==> src/rtl/ddr3_access_sched.sv <==
// ddr3_access_sched
// Round-robin arbiter for the single DDR3 user-side port. It picks one pending
// burst request, presents the command to the DDR3 core, counts data beats to
// completion and generates the ack / op-done handshake for the access buffer.
// All logic runs on i_ddr3_sclk; reset is synchronous and active-low.
//
// state | meaning
// ------+---------------------------------------------------------------
// IDLE  | no operation owned; select the next requester round-robin
// CMD   | command presented (cmd_vld high), waiting for i_ddr3_cmd_rdy
// DATA  | command accepted, counting beats in the owner's direction
// DONE  | op_done / req_done pulse; grant released on the next edge

module ddr3_access_sched #(
   parameter int NUM_REQ = 4,
   parameter int ADDR_W  = 28,
   parameter int LEN_W   = 8
) (
   input  logic                      i_ddr3_sclk,
   input  logic                      i_rst_n,
   input  logic [NUM_REQ-1:0]        i_req,
   input  logic [NUM_REQ-1:0]        i_req_wr_rdn,
   input  logic [NUM_REQ*ADDR_W-1:0] i_req_addr,
   input  logic [NUM_REQ*LEN_W-1:0]  i_req_len,
   output logic [NUM_REQ-1:0]        o_grant,
   output logic [NUM_REQ-1:0]        o_req_done,
   output logic                      o_ddr3_cmd_vld,
   output logic                      o_ddr3_wr_rdn,
   output logic [ADDR_W-1:0]         o_ddr3_addr,
   output logic [LEN_W-1:0]          o_ddr3_len,
   input  logic                      i_ddr3_cmd_rdy,
   input  logic                      i_ddr3_wr_data_rdy,
   input  logic                      i_ddr3_rd_data_vld,
   output logic                      o_ddr3_ack,
   output logic                      o_ddr3_op_done,
   output logic                      o_busy
);

   localparam int PTR_W = (NUM_REQ > 1) ? $clog2(NUM_REQ) : 1;

   typedef enum logic [1:0] {
      IDLE = 2'd0,
      CMD  = 2'd1,
      DATA = 2'd2,
      DONE = 2'd3
   } state_t;

   state_t               state_q, state_d;
   logic [NUM_REQ-1:0]   grant_q, grant_d;
   logic [NUM_REQ-1:0]   req_done_q, req_done_d;
   logic                 cmd_vld_q, cmd_vld_d;
   logic                 wr_rdn_q, wr_rdn_d;
   logic [ADDR_W-1:0]    addr_q, addr_d;
   logic [LEN_W-1:0]     len_q, len_d;
   logic                 ack_q, ack_d;
   logic                 op_done_q, op_done_d;
   logic                 busy_q, busy_d;
   logic [LEN_W-1:0]     cnt_q, cnt_d;
   logic [PTR_W-1:0]     rr_ptr_q, rr_ptr_d;
   logic [PTR_W-1:0]     owner_q, owner_d;

   logic [2*NUM_REQ-1:0] req_dbl;
   logic [NUM_REQ-1:0]   req_rot;
   logic [PTR_W-1:0]     pick_off;
   logic [PTR_W:0]       pick_sum;
   logic [PTR_W-1:0]     pick_idx;
   logic                 pick_vld;
   logic                 sel_wr_rdn;
   logic [ADDR_W-1:0]    sel_addr;
   logic [LEN_W-1:0]     sel_len;
   logic                 beat;

   // Round-robin pick: rotate requests so bit 0 is rr_ptr, take the lowest set bit.
   always_comb begin
      req_dbl  = {i_req, i_req} >> rr_ptr_q;
      req_rot  = req_dbl[NUM_REQ-1:0];
      pick_vld = 1'b0;
      pick_off = '0;
      for (int i = NUM_REQ - 1; i >= 0; i--) begin
         if (req_rot[i]) begin
            pick_vld = 1'b1;
            pick_off = PTR_W'(i);
         end
      end
      pick_sum = {1'b0, rr_ptr_q} + {1'b0, pick_off};
      if (pick_sum >= (PTR_W + 1)'(NUM_REQ)) begin
         pick_sum = pick_sum - (PTR_W + 1)'(NUM_REQ);
      end
      pick_idx = pick_sum[PTR_W-1:0];
   end

   // Mux the winning requester's command fields out of the packed buses.
   always_comb begin
      sel_wr_rdn = 1'b0;
      sel_addr   = '0;
      sel_len    = '0;
      for (int k = 0; k < NUM_REQ; k++) begin
         if (pick_idx == PTR_W'(k)) begin
            sel_wr_rdn = i_req_wr_rdn[k];
            sel_addr   = i_req_addr[k*ADDR_W +: ADDR_W];
            sel_len    = i_req_len[k*LEN_W +: LEN_W];
         end
      end
   end

   // Only the strobe matching the operation direction counts as a beat.
   always_comb begin
      beat = wr_rdn_q ? i_ddr3_wr_data_rdy : i_ddr3_rd_data_vld;
   end

   // Next-state and next-output decode; every output is registered below.
   always_comb begin
      state_d    = state_q;
      grant_d    = grant_q;
      req_done_d = '0;
      cmd_vld_d  = 1'b0;
      wr_rdn_d   = wr_rdn_q;
      addr_d     = addr_q;
      len_d      = len_q;
      ack_d      = 1'b0;
      op_done_d  = 1'b0;
      cnt_d      = cnt_q;
      rr_ptr_d   = rr_ptr_q;
      owner_d    = owner_q;

      unique case (state_q)
         IDLE: begin
            if (pick_vld) begin
               state_d   = CMD;
               owner_d   = pick_idx;
               grant_d   = {{(NUM_REQ-1){1'b0}}, 1'b1} << pick_idx;
               wr_rdn_d  = sel_wr_rdn;
               addr_d    = sel_addr;
               len_d     = sel_len;
               cmd_vld_d = 1'b1;
            end
         end
         CMD: begin
            if (i_ddr3_cmd_rdy) begin
               state_d = DATA;
               ack_d   = 1'b1;
               cnt_d   = len_q;
            end else begin
               cmd_vld_d = 1'b1;
            end
         end
         DATA: begin
            if (beat) begin
               if (cnt_q == '0) begin
                  state_d    = DONE;
                  op_done_d  = 1'b1;
                  req_done_d = grant_q;
               end else begin
                  cnt_d = cnt_q - 1'b1;
               end
            end
         end
         DONE: begin
            state_d  = IDLE;
            grant_d  = '0;
            rr_ptr_d = (owner_q == PTR_W'(NUM_REQ - 1)) ? '0 : owner_q + 1'b1;
         end
         default: begin
            state_d = IDLE;
            grant_d = '0;
         end
      endcase

      busy_d = (state_d != IDLE);
   end

   // State and output registers; reset abandons any in-flight burst silently.
   always_ff @(posedge i_ddr3_sclk) begin
      if (!i_rst_n) begin
         state_q    <= IDLE;
         grant_q    <= '0;
         req_done_q <= '0;
         cmd_vld_q  <= 1'b0;
         wr_rdn_q   <= 1'b0;
         addr_q     <= '0;
         len_q      <= '0;
         ack_q      <= 1'b0;
         op_done_q  <= 1'b0;
         busy_q     <= 1'b0;
         cnt_q      <= '0;
         rr_ptr_q   <= '0;
         owner_q    <= '0;
      end else begin
         state_q    <= state_d;
         grant_q    <= grant_d;
         req_done_q <= req_done_d;
         cmd_vld_q  <= cmd_vld_d;
         wr_rdn_q   <= wr_rdn_d;
         addr_q     <= addr_d;
         len_q      <= len_d;
         ack_q      <= ack_d;
         op_done_q  <= op_done_d;
         busy_q     <= busy_d;
         cnt_q      <= cnt_d;
         rr_ptr_q   <= rr_ptr_d;
         owner_q    <= owner_d;
      end
   end

   assign o_grant        = grant_q;
   assign o_req_done     = req_done_q;
   assign o_ddr3_cmd_vld = cmd_vld_q;
   assign o_ddr3_wr_rdn  = wr_rdn_q;
   assign o_ddr3_addr    = addr_q;
   assign o_ddr3_len     = len_q;
   assign o_ddr3_ack     = ack_q;
   assign o_ddr3_op_done = op_done_q;
   assign o_busy         = busy_q;

endmodule

==> config.mk <==
export PLATFORM = asap7
export DESIGN_NAME = ddr3_access_sched
export DESIGN_NICKNAME = d
export VERILOG_FILES = /design/src/rtl/ddr3_access_sched.sv
export SDC_FILE = /design/constraint.sdc
export NUM_CORES = 1
export LEC_CHECK = 0
export BUFFER_PORTS_ARGS = -buffer_cell BUFx2_ASAP7_75t_R
export CAP_MARGIN = 20
export CORE_MARGIN = 1
export CORE_UTILIZATION = 50
export CORNER = TC
export DETAILED_ROUTE_END_ITERATION = 10
export PLACE_DENSITY = 0.85
export SYNTH_ARGS = -nofsm -noshare
export SYNTH_HDL_FRONTEND = slang
export SYNTH_SLANG_ARGS = --single-unit
==> constraint.sdc <==
# times in ps, capacitances in fF
create_clock -name i_ddr3_sclk -period 740 [get_ports i_ddr3_sclk]
set_clock_uncertainty 5 [all_clocks]
set_input_delay 148 -clock i_ddr3_sclk [delete_from_list [all_inputs] [get_ports i_ddr3_sclk]]
set_output_delay 148 -clock i_ddr3_sclk [all_outputs]
set_load 2 [all_outputs]
# Word level (Yosys, flattened, before mapping)
# Cells that the tools add are included.
# totals
output_inout_bits	49
word_cells	82
reg_bits	63
# op_classes
addsub	4
reduce_logical	12
n_eq_ne	11
shift	2
muxes	39
order_cmp	1
# op_table
operator	n
$mux 28	4
$mux 8	7
$mux 2	10
$pmux 8 s2	1
$mux 1	13
$eq 2x2->1 const B	5
$logic_not 8->1	1
$ne 2x2->1 const B	4
$pmux 2 s4	1
$pmux 4 s2	1
$reduce_and 4->1	2
$shr 8x2->4	1
$sub 8x1->8 const B	1
$reduce_and 2->1	3
$reduce_bool 2->1	3
$eq 2x1->1 const B	2
$logic_not 2->1	2
$mux 4	1
$shl 1x2->4 const A	1
$add 2x2->3	1
$ge 3x3->1 const B	1
$reduce_and 3->1	1
$add 2x1->2 const B	1
$pmux 1 s2	1
$sub 2x1->2 const B	1

# Depth between registers and ports, before layout
# Gate-level depths: netlist (run 1).
# logic_depth
word_depth	13
ltp_mapped	9
depth_no_buf	6

# Least setup slack after synthesis (run 1)
# OpenSTA, ideal clock, no wires.
# synth_path
kind	input to register
startpoint	in i_req[3]
endpoint	reg addr_q[0], in the netlist o_ddr3_addr[0]
setup_ps	6.8
slack_ps	358.4
t_required_ps	728.2
path_stages	8
arrival_time_ps	369.8
cell_sequence	BUFx6f INVx2 OA211x2 OR3x2 BUFx6f AO221x1 AO221x1 OA211x2
# synth_via
elab_chain_len	13
# synth_lines
item	line	source
start, declared	21	input logic [NUM_REQ-1:0] i_req,
$shr 8x2->4 *	75	req_dbl = {i_req, i_req} >> rr_ptr_q;
$mux 2 (4 in a row)	80	if (req_rot[i]) begin
$add 2x2->3	85	pick_sum = {1'b0, rr_ptr_q} + {1'b0, pick_off};
$ge 3x3->1 / $sub 2x1->2 (equally long branches)	86, 87	
$mux 2	86	if (pick_sum >= (PTR_W + 1)'(NUM_REQ)) begin
$logic_not 2->1	98	if (pick_idx == PTR_W'(k)) begin
$mux 28 (4 in a row)	98	
end signal, assigned	194	addr_q <= addr_d;
end, declared	53	logic [ADDR_W-1:0] addr_q, addr_d;
# Mark *: on every way between the ends. The rest lies on a longest branch, timed or not.
# A chain may end at the register's enable or synchronous reset.

# Worst setup path in the final report (run 1)
# Same ends and word-level chain as after synthesis.

==> flow_summary.toml, run 1 <==
[outcome]
outcome = "finished clean"

[clock_network]
cts.repair.resized = 0
cts_setup_buffers = 0
ctsHtreeMaxLevel = 3
cts_tree = "built"
clkLatencyLatePin_ps = 62
cts.hold.buffers_added = 0
cts_sinks = 63
clockRootBuffer = "BUFx2"
cts_made_buffers = 9
cts.clk_slew.worst_paths_ps = 34
clockBufferDepth = 2

[sta]
fin_setup_tns_ps = 0
setup_ws_ps = 293
finalHoldViolCount = 0
whs_ps = 58.5
setup_viol = 0
fin_crit_sh = 0.604
fmax_mhz = 2240
timing.final.crit_period_ps = 447
rsz0062_at_grt = "false"
worst_slew_pin_slew_ps = 270
relSlewSlack = 0.157
slew_violations = 0

[power_and_ir_drop]
sequentialPowerShare = 0.425
p_switching_uw = 91.5
p_sw_frac = 0.312
peakVddDrop_v = 0.00170
internal-power_uw = 202
power.leakage_uw = 0.0541
power_frac_comb = 0.355
power_density_mw_per_mm2 = 4320
clkPwrFrac = 0.220

[cells_and_area]
nets = 742
fin_area_sq_um = 68.0
area_delta_synth_final_pct = 28.8
layout-drive-gt1-share = 0.529
utilization = 0.667
fill_cells = 547
antenna_cells = 0

[logic_synthesis]
netlist_instances = 405
syn_area_sq_um = 52.8
synth_compound_area_frac = 0.417
synth_seq_area_share = 0.348
synth_seq_cells = 63
synth_cell_types = 29
synth_xor_area_frac = 0.00304
synthAdderAreaFrac = 0
syn_nets = 562
avgSynthCellArea_sq_um = 0.130
synth_comb_area_leader = "compound AO/OA/AOI/OAI gates"
synthSimpleGateAreaFrac = 0.112
ys_warn_count = 1

[critical_path]
crit_fanout = 39
critical_path.top_delay_family = "compound AO/OA/AOI/OAI gates"
cp_cell_sequence = "BUFx2 -> OR3x1 -> AOI21x1 -> AO221x1 -> AO221x1 -> AO221x1 -> OA211x2"
startpoint_type = "input pin"
crit_buf_inv = 1
crit_slowest_cell = "AO221x1"
worstPathArrival_ps = 487
worstSetupEndpointType = "flip-flop"
path_common_cell = "AO221x1"
crit_cells = 7
worstSetupPathType = "in -> reg"
reg2reg_depth = 6
required_ps = 780
critical-path-max-stage-delay_ps = 133

[place]
post-dp-hpwl_um = 1140
gp_congestion = 0.506
placed_area_sq_um = 66.6
io_buffers = 205
preCtsSetupSlack_ps = 237

[die]
die_w_um = 12.3
core_area_sq_um = 102
boundaryPins = 206
initial_core_util = 0.518
die_h_um = 12.3
die_area_sq_um = 151
num_rows = 37

[drt]
drc_errors = 0
drtIter0Drc = 232
num_vias = 5141
ant_nets = 0
avgRoutedWirePerCell_um = 2.31
drt_wl_total_um = 1530
drt-vias-per-instance = 7.74
dr.pass1.iters = 4

[hold_path]
whs_path_depth = 2
min_path_type = "reg -> reg"

[run]
drv_cap = 0

[global_routing]
grt_usage = 0.122
grt_max_degree = 59
grt_pass1_vias = 4979
grt_pass1_wl_um = 2320
grt_remaining_overflow = 0
==> state kept, by name (all words and copies together) (netlist names) <==
signal,flops
o_grant,4
state_q,2
o_ddr3_ack,1
o_busy,1
owner_q,2
o_ddr3_cmd_vld,1
rr_ptr_q,2
o_ddr3_len,8
o_ddr3_wr_rdn,1
o_ddr3_op_done,1
cnt_q,8
o_ddr3_addr,28
o_req_done,4
==> placed cells by master (no fill, tap or decap), types with 3 or more instances in the layout <==
| cell type | Yosys | final |
|---|---|---|
| AND4x1 | 7 | 7 |
| DFFHQNx1 | 63 | 63 |
| INVx2 | 3 | 3 |
| NAND2x1 | 10 | 10 |
| OR3x1 | 6 | 6 |
| BUFx2 | 27 | 217 |
| AND2x2 | 24 | 24 |
| AO221x1 | 69 | 69 |
| INVx1 | 61 | 61 |
| AO21x1 | 20 | 20 |
| AOI21x1 | 7 | 7 |
| OA211x2 | 40 | 40 |
| OA21x2 | 15 | 15 |
| AO22x1 | 17 | 17 |
| AND3x1 | 9 | 9 |
==> power by group through the flow <==
stage / combinational (uW) / clock (uW) / sequential (uW)
floorplan: 77.0 / 0 / 127
global placement: 103 / 0 / 129
detailed placement: 104 / 0 / 129
CTS: 104 / 65.0 / 125
global route: 109 / 68.9 / 125
finish: 104 / 64.6 / 125
==> layout make-up <==
cell class	instances	area, sq um	area share
multi-input combinational	240	28.1	0.413
sequential	63	18.4	0.270
timing repair buffer	207	15.1	0.222
inverter	64	2.84	0.0418
tap	74	2.16	0.0317
clock buffer	14	1.28	0.0189
clock inverter	2	0.146	0.00214
==> per-layer routing <==
metal | wire [um] | track usage | vias up
M1 | - | - | 1888
M2 | 456 | 0.242 | 2601
M3 | 708 | 0.237 | 501
M4 | 203 | 0.0417 | 151
M5 | 166 | 0.0786 | 0
M6 | 0 | 0 | 0
M7 | 0 | 0 | -
==> worst paths after layout <==
path,endpoint,startpoint,slack (ps)
max,o_ddr3_addr[0],i_req[3],293
min,o_req_done[0],o_grant[0],59
max reg2reg,o_ddr3_addr[0],rr_ptr_q[0],318
min reg2reg,o_req_done[0],o_grant[0],59
==> per-stage QoR <==
stage | power, uW | cells
after floorplan | 204 | 405
after global placement | 232 | 648
after detailed placement | 233 | 648
after CTS | 294 | 664
after global routing | 304 | 664
final | 294 | 664
==> synthesized netlist by cell type <==
| library cell | count | area share |
|---|---|---|
| AO221x1 | 69 | 0.19 |
| DFFHQNx1 | 63 | 0.35 |
| INVx1 | 61 | 0.051 |
| OA211x2 | 40 | 0.088 |
| BUFx2 | 27 | 0.037 |
| AND2x2 | 24 | 0.040 |
| AO21x1 | 20 | 0.033 |
| AO22x1 | 17 | 0.042 |
| OA21x2 | 15 | 0.029 |
| BUFx6f | 10 | 0.028 |
| NAND2x1 | 10 | 0.017 |
| AND3x1 | 9 | 0.015 |
| AND4x1 | 7 | 0.014 |
| AOI21x1 | 7 | 0.015 |
| OR3x1 | 6 | 0.0099 |
| INVx2 | 3 | 0.0033 |
| AO32x1 | 2 | 0.0044 |
| NOR2x2 | 2 | 0.0055 |
| OAI21x1 | 2 | 0.0044 |
| OR2x2 | 2 | 0.0033 |
| AO222x2 | 1 | 0.0033 |
| AOI211x1 | 1 | 0.0033 |
| BUFx3 | 1 | 0.0017 |
| NAND3x1 | 1 | 0.0030 |
| NOR2x1 | 1 | 0.0017 |
| OAI22x1 | 1 | 0.0028 |
| OR3x2 | 1 | 0.0019 |
| OR4x1 | 1 | 0.0019 |
| XOR2x2 | 1 | 0.0030 |
==> worst reg2reg max path, delay by kind of cell, from the launching register on <==
family / cells / stage delay [ps]
compound gates: 5 / 289
buf+inv: 1 / 29
flops: 1 / 93
==> cells by family (layout without fill, tap and decap cells) <==
group	Yosys count	count (layout)
compound gates	175	175
xor+xnor	1	1
simple gates	64	64
buf+inv	102	287
flops	63	63
Power figures use the tool's default switching activity.
==> run 2: changes to the inputs <==
--- a/config.mk
+++ b/config.mk
@@ -8,10 +8,10 @@
 export BUFFER_PORTS_ARGS = -buffer_cell BUFx2_ASAP7_75t_R
 export CAP_MARGIN = 20
 export CORE_MARGIN = 1
-export CORE_UTILIZATION = 50
+export CORE_UTILIZATION = 43
 export CORNER = TC
 export DETAILED_ROUTE_END_ITERATION = 10
-export PLACE_DENSITY = 0.85
+export PLACE_DENSITY = 0.78
 export SYNTH_ARGS = -nofsm -noshare
 export SYNTH_HDL_FRONTEND = slang
 export SYNTH_SLANG_ARGS = --single-unit
==> constraint.sdc (replaced) <==
# times in ps, capacitances in fF
create_clock -name i_ddr3_sclk -period 390 [get_ports i_ddr3_sclk]
set_clock_uncertainty 5 [all_clocks]
set_input_delay 78 -clock i_ddr3_sclk [delete_from_list [all_inputs] [get_ports i_ddr3_sclk]]
set_output_delay 78 -clock i_ddr3_sclk [all_outputs]
set_load 2 [all_outputs]
==> flow_summary.toml, run 2 (same netlist as run 1, synthesis figures left out) <==
[critical_path]
worstSetupEndpointType = "flip-flop"
required_ps = 439
worstPathArrival_ps = 391
worstSetupPathType = "reg -> reg"
crit_fanout = 31
startpoint_type = "flip-flop"

[drt]
drt-vias-per-instance = 7.37
dr.pass1.iters = 4
avgRoutedWirePerCell_um = 2.23
num_vias = 5004
ant_nets = 0
drt_wl_total_um = 1510
drc_errors = 0
drtIter0Drc = 221

[die]
die_area_sq_um = 171
boundaryPins = 206
num_rows = 40
die_h_um = 13.1
initial_core_util = 0.444
core_area_sq_um = 119
die_w_um = 13.1

[clock_network]
cts_setup_buffers = 0
cts_made_buffers = 9
cts_tree = "built"
cts.clk_slew.worst_paths_ps = 21
clockRootBuffer = "BUFx4"
cts_sinks = 63
cts.hold.buffers_added = 0
cts.repair.resized = 0
clockBufferDepth = 2
ctsHtreeMaxLevel = 3
clkLatencyLatePin_ps = 62

[sta]
rsz0062_at_grt = "false"
finalHoldViolCount = 0
worst_slew_pin_slew_ps = 135
setup_ws_ps = 48.7
setup_viol = 0
fin_setup_tns_ps = 0
fmax_mhz = 2930
whs_ps = 47.6
timing.final.crit_period_ps = 341
relSlewSlack = 0.579
fin_crit_sh = 0.875
slew_violations = 0

[cells_and_area]
fin_area_sq_um = 69.3
layout-drive-gt1-share = 0.536
area_delta_synth_final_pct = 31.2
antenna_cells = 0
nets = 752
largest_register_ffs = 28
mostFrequentLayoutCells = "BUFx2 (205), AO221x1 (69), DFFHQNx1 (63)"
final_common_cell = "BUFx2"

[power_and_ir_drop]
peakVddDrop_v = 0.00502
power_density_mw_per_mm2 = 8290
power.leakage_uw = 0.0559
p_total_uw = 574

[global_routing]
grt_remaining_overflow = 0
grt_pass1_wl_um = 2240
grt_pass1_vias = 4730
grt_usage = 0.103
grt_max_degree = 43

[run]
drv_cap = 0

[place]
preCtsSetupSlack_ps = 31.6
placed_area_sq_um = 67.7
io_buffers = 205
gp_congestion = 0.509
post-dp-hpwl_um = 1140

[hold_path]
min_path_type = "in -> reg"

[outcome]
outcome = "finished clean"
==> run 2: changes by cell type in the layout (fill, tap and decap cells not counted) <==
cell / previous run / this run
BUFx10: 2 / 1
BUFx2: 217 / 205
BUFx3: 2 / 11
BUFx4: 0 / 9
BUFx4f: 0 / 3
BUFx6f: 0 / 1
==> run 2: area by class of cell <==
| class | instances | area, sq um |
|---|---|---|
| fillers | 664 | 49.7 |
| multi-input cells | 240 | 28.1 |
| flip-flops and latches | 63 | 18.4 |
| repair buffers | 217 | 16.1 |
| inverters | 64 | 2.84 |
| well taps | 80 | 2.33 |
| clock buffers | 13 | 1.47 |
| clock inverters | 2 | 0.146 |
==> run 2: path summary, 6_finish.rpt <==
path                  start              to  slack (ps)  cells after the start
max             rr_ptr_q[0]   o_ddr3_len[3]          49                      6
min          i_req_addr[31]  o_ddr3_addr[3]          48                      3
min reg2reg   o_ddr3_len[4]        cnt_q[4]          57                      2
max reg2reg     rr_ptr_q[0]   o_ddr3_len[3]          49                      6
==> run 2: power by group <==
group	internal (uW)	total [uW]	switching (uW)
clock network	68.0	137	68.5
registers	226	237	10.8
logic	107	201	93.8
==> run 2: through the flow <==
step | instances | util
final | 679 | 0.583
after global routing | 679 | 0.583
after CTS | 679 | 0.583
after detailed placement | 664 | 0.569
after global placement | 664 | 0.569
after floorplan | 405 | -
==> run 2: per-layer routing <==
metal	routed length, um	part of all wire	vias to the layer above	GRT usage
M4	223	0.15	153	0.0424
M5	162	0.11	2	0.0570
M3	645	0.43	467	0.189
M2	483	0.32	2475	0.222
M6	0	0	0	0
M1	-	-	1907	-
M7	0	0	-	0
==> run 2: critical path: stages, from the launching register on <==
cell and delay (ps):
DFFHQNx1 77, NOR2x1 26, OA211x2 36, OR3x2 71, AO221x1 42, AO221x1 32, OA211x2 36
==> run 3: changes to the inputs <==
--- a/config.mk
+++ b/config.mk
@@ -7,7 +7,7 @@
 export LEC_CHECK = 0
 export BUFFER_PORTS_ARGS = -buffer_cell BUFx2_ASAP7_75t_R
 export CAP_MARGIN = 20
-export CORE_MARGIN = 1
+export CORE_MARGIN = 2
 export CORE_UTILIZATION = 43
 export CORNER = TC
 export DETAILED_ROUTE_END_ITERATION = 10
==> flow_summary.toml, run 3 (same netlist as run 1, synthesis figures left out) <==
[cells_and_area]
final_common_cell = "BUFx2"
layout-drive-gt1-share = 0.538
mostFrequentLayoutCells = "BUFx2 (206), AO221x1 (69), DFFHQNx1 (63)"
largest_register_ffs = 28
antenna_cells = 0
nets = 754
area_delta_synth_final_pct = 33.0

[hold_path]
min_path_type = "in -> reg"
whs_path_depth = 3
worstHoldEndpoint = "o_ddr3_addr[15]"
hp-start = "i_req_addr[43]"

[die]
die_area_sq_um = 227
num_rows = 40
initial_core_util = 0.444
die_h_um = 15.1
boundaryPins = 206
core_area_sq_um = 119
die_w_um = 15.1

[sta]
rsz0062_at_grt = "false"
setup_viol = 0
setup_ws_ps = 56.3
fmax_mhz = 3000
relSlewSlack = 0.637
timing.final.crit_period_ps = 334
finalHoldViolCount = 0
worst_slew_pin_slew_ps = 116
slew_violations = 0
fin_setup_tns_ps = 0
fin_crit_sh = 0.856

[clock_network]
clkLatencyLatePin_ps = 62
cts_sinks = 63
clockRootBuffer = "BUFx4"
cts_setup_buffers = 0
cts_tree = "built"
ctsHtreeMaxLevel = 3
clockBufferDepth = 2
cts_made_buffers = 9
cts.repair.resized = 0
cts.clk_slew.worst_paths_ps = 22
cts.hold.buffers_added = 0

[power_and_ir_drop]
clkPwrFrac = 0.304
sequentialPowerShare = 0.375
internal-power_uw = 451
power_frac_comb = 0.321
power.leakage_uw = 0.0575
power_density_mw_per_mm2 = 8990
peakVddDrop_v = 0.00441
p_switching_uw = 180
p_sw_frac = 0.285

[drt]
drtIter0Drc = 248
routed-wl-m3_um = 740
top_layer = "M5"
drc_errors = 0
drt_wl_total_um = 1750
ant_nets = 0
drt-vias-per-instance = 7.52
dr_wl_m4_um = 210
dr.pass1.iters = 5
avgRoutedWirePerCell_um = 2.57
num_vias = 5132
wl_m2_um = 551

[global_routing]
grt_max_degree = 35
grt_remaining_overflow = 0
grt_pass1_vias = 4684
grt_pass1_wl_um = 2550
grt_usage = 0.0885

[critical_path]
required_ps = 442
ff2ff_setup_slack_ps = 56
cp_cell_sequence = "NOR2x1 -> OA211x2 -> OR3x2 -> AO221x1 -> AO221x1 -> OA211x2"
worstSetupEndpointType = "flip-flop"
critical_path.top_delay_family = "compound AO/OA/AOI/OAI gates"
reg2reg_to = "o_ddr3_len[1]"
r2r-start = "rr_ptr_q[0]"
crit_slowest_cell = "DFFHQNx1"
crit_buf_inv = 0
critical-path-max-stage-delay_ps = 72
worstSetupPathType = "reg -> reg"
crit_fanout = 31
startpoint_type = "flip-flop"
reg2reg_depth = 6
worstPathArrival_ps = 386

[place]
post-dp-hpwl_um = 1380
gp_congestion = 0.561
preCtsSetupSlack_ps = 28.8
io_buffers = 205

[run]
drv_cap = 0

[outcome]
outcome = "finished clean"
[run 3: cell types whose count changed in the layout (fill, tap and decap cells not counted)]
cell,before,now
BUFx4f,3,0
BUFx6f,1,0
BUFx2,205,206
BUFx10,1,2
BUFx24,0,2
BUFx3,11,14
[run 3: area by class of cell]
cell class,count,area [sq um]
multi-input combinational,240,28.1
fill,625,48.7
timing repair buffer,219,16.2
clock inverter,2,0.146
inverter,64,2.84
sequential,63,18.4
tap,80,2.33
clock buffer,14,2.27
[run 3: how the worst max path moves through the flow]
stage | cells past startpoint | from | slack, ps | end
6_report | 6 | rr_ptr_q[0] | 56 | o_ddr3_len[1]
5_1_grt | 6 | rr_ptr_q[0] | 53 | o_ddr3_addr[26]
4_1_cts | 6 | rr_ptr_q[0] | 63 | o_ddr3_wr_rdn
3_5_place_dp | 7 | i_req[3] | 29 | o_ddr3_wr_rdn
3_3_place_gp | 7 | i_req[3] | 32 | o_ddr3_wr_rdn
2_1_floorplan | 8 | i_req[3] | 78 | o_ddr3_addr[0]
[run 3: layer usage]
metal	GRT usage	vias to the layer above
M7	0	-
M3	0.158	490
M4	0.0333	158
M6	0	0
M2	0.174	2572
M1	-	1912
M5	0.0749	0
[run 3: power by group through the flow]
stage	Clock [uW]	Sequential, uW	Combinational (uW)
after global routing	200	238	213
after floorplan	0	242	146
final	192	237	203
after detailed placement	0	244	203
after CTS	193	237	204
after global placement	0	244	201
[run 3: worst register-to-register path, stage by stage, from the launching register on]
cell      delay [ps]
DFFHQNx1          72
NOR2x1            24
OA211x2           36
OR3x2             66
AO221x1           56
AO221x1           32
OA211x2           36
[run 3: metrics by stage]
stage                     utilization  cell area, sq um  std cells  hold WS (ps)  total power (uW)
after floorplan                     -              52.8        405          59.6               388
after global placement          0.570              67.8        666          61.0               445
after detailed placement        0.570              67.8        666          61.8               447
after CTS                       0.590              70.2        682          44.0               633
after global routing            0.590              70.2        682          41.3               650
final                           0.590              70.2        682          46.3               631
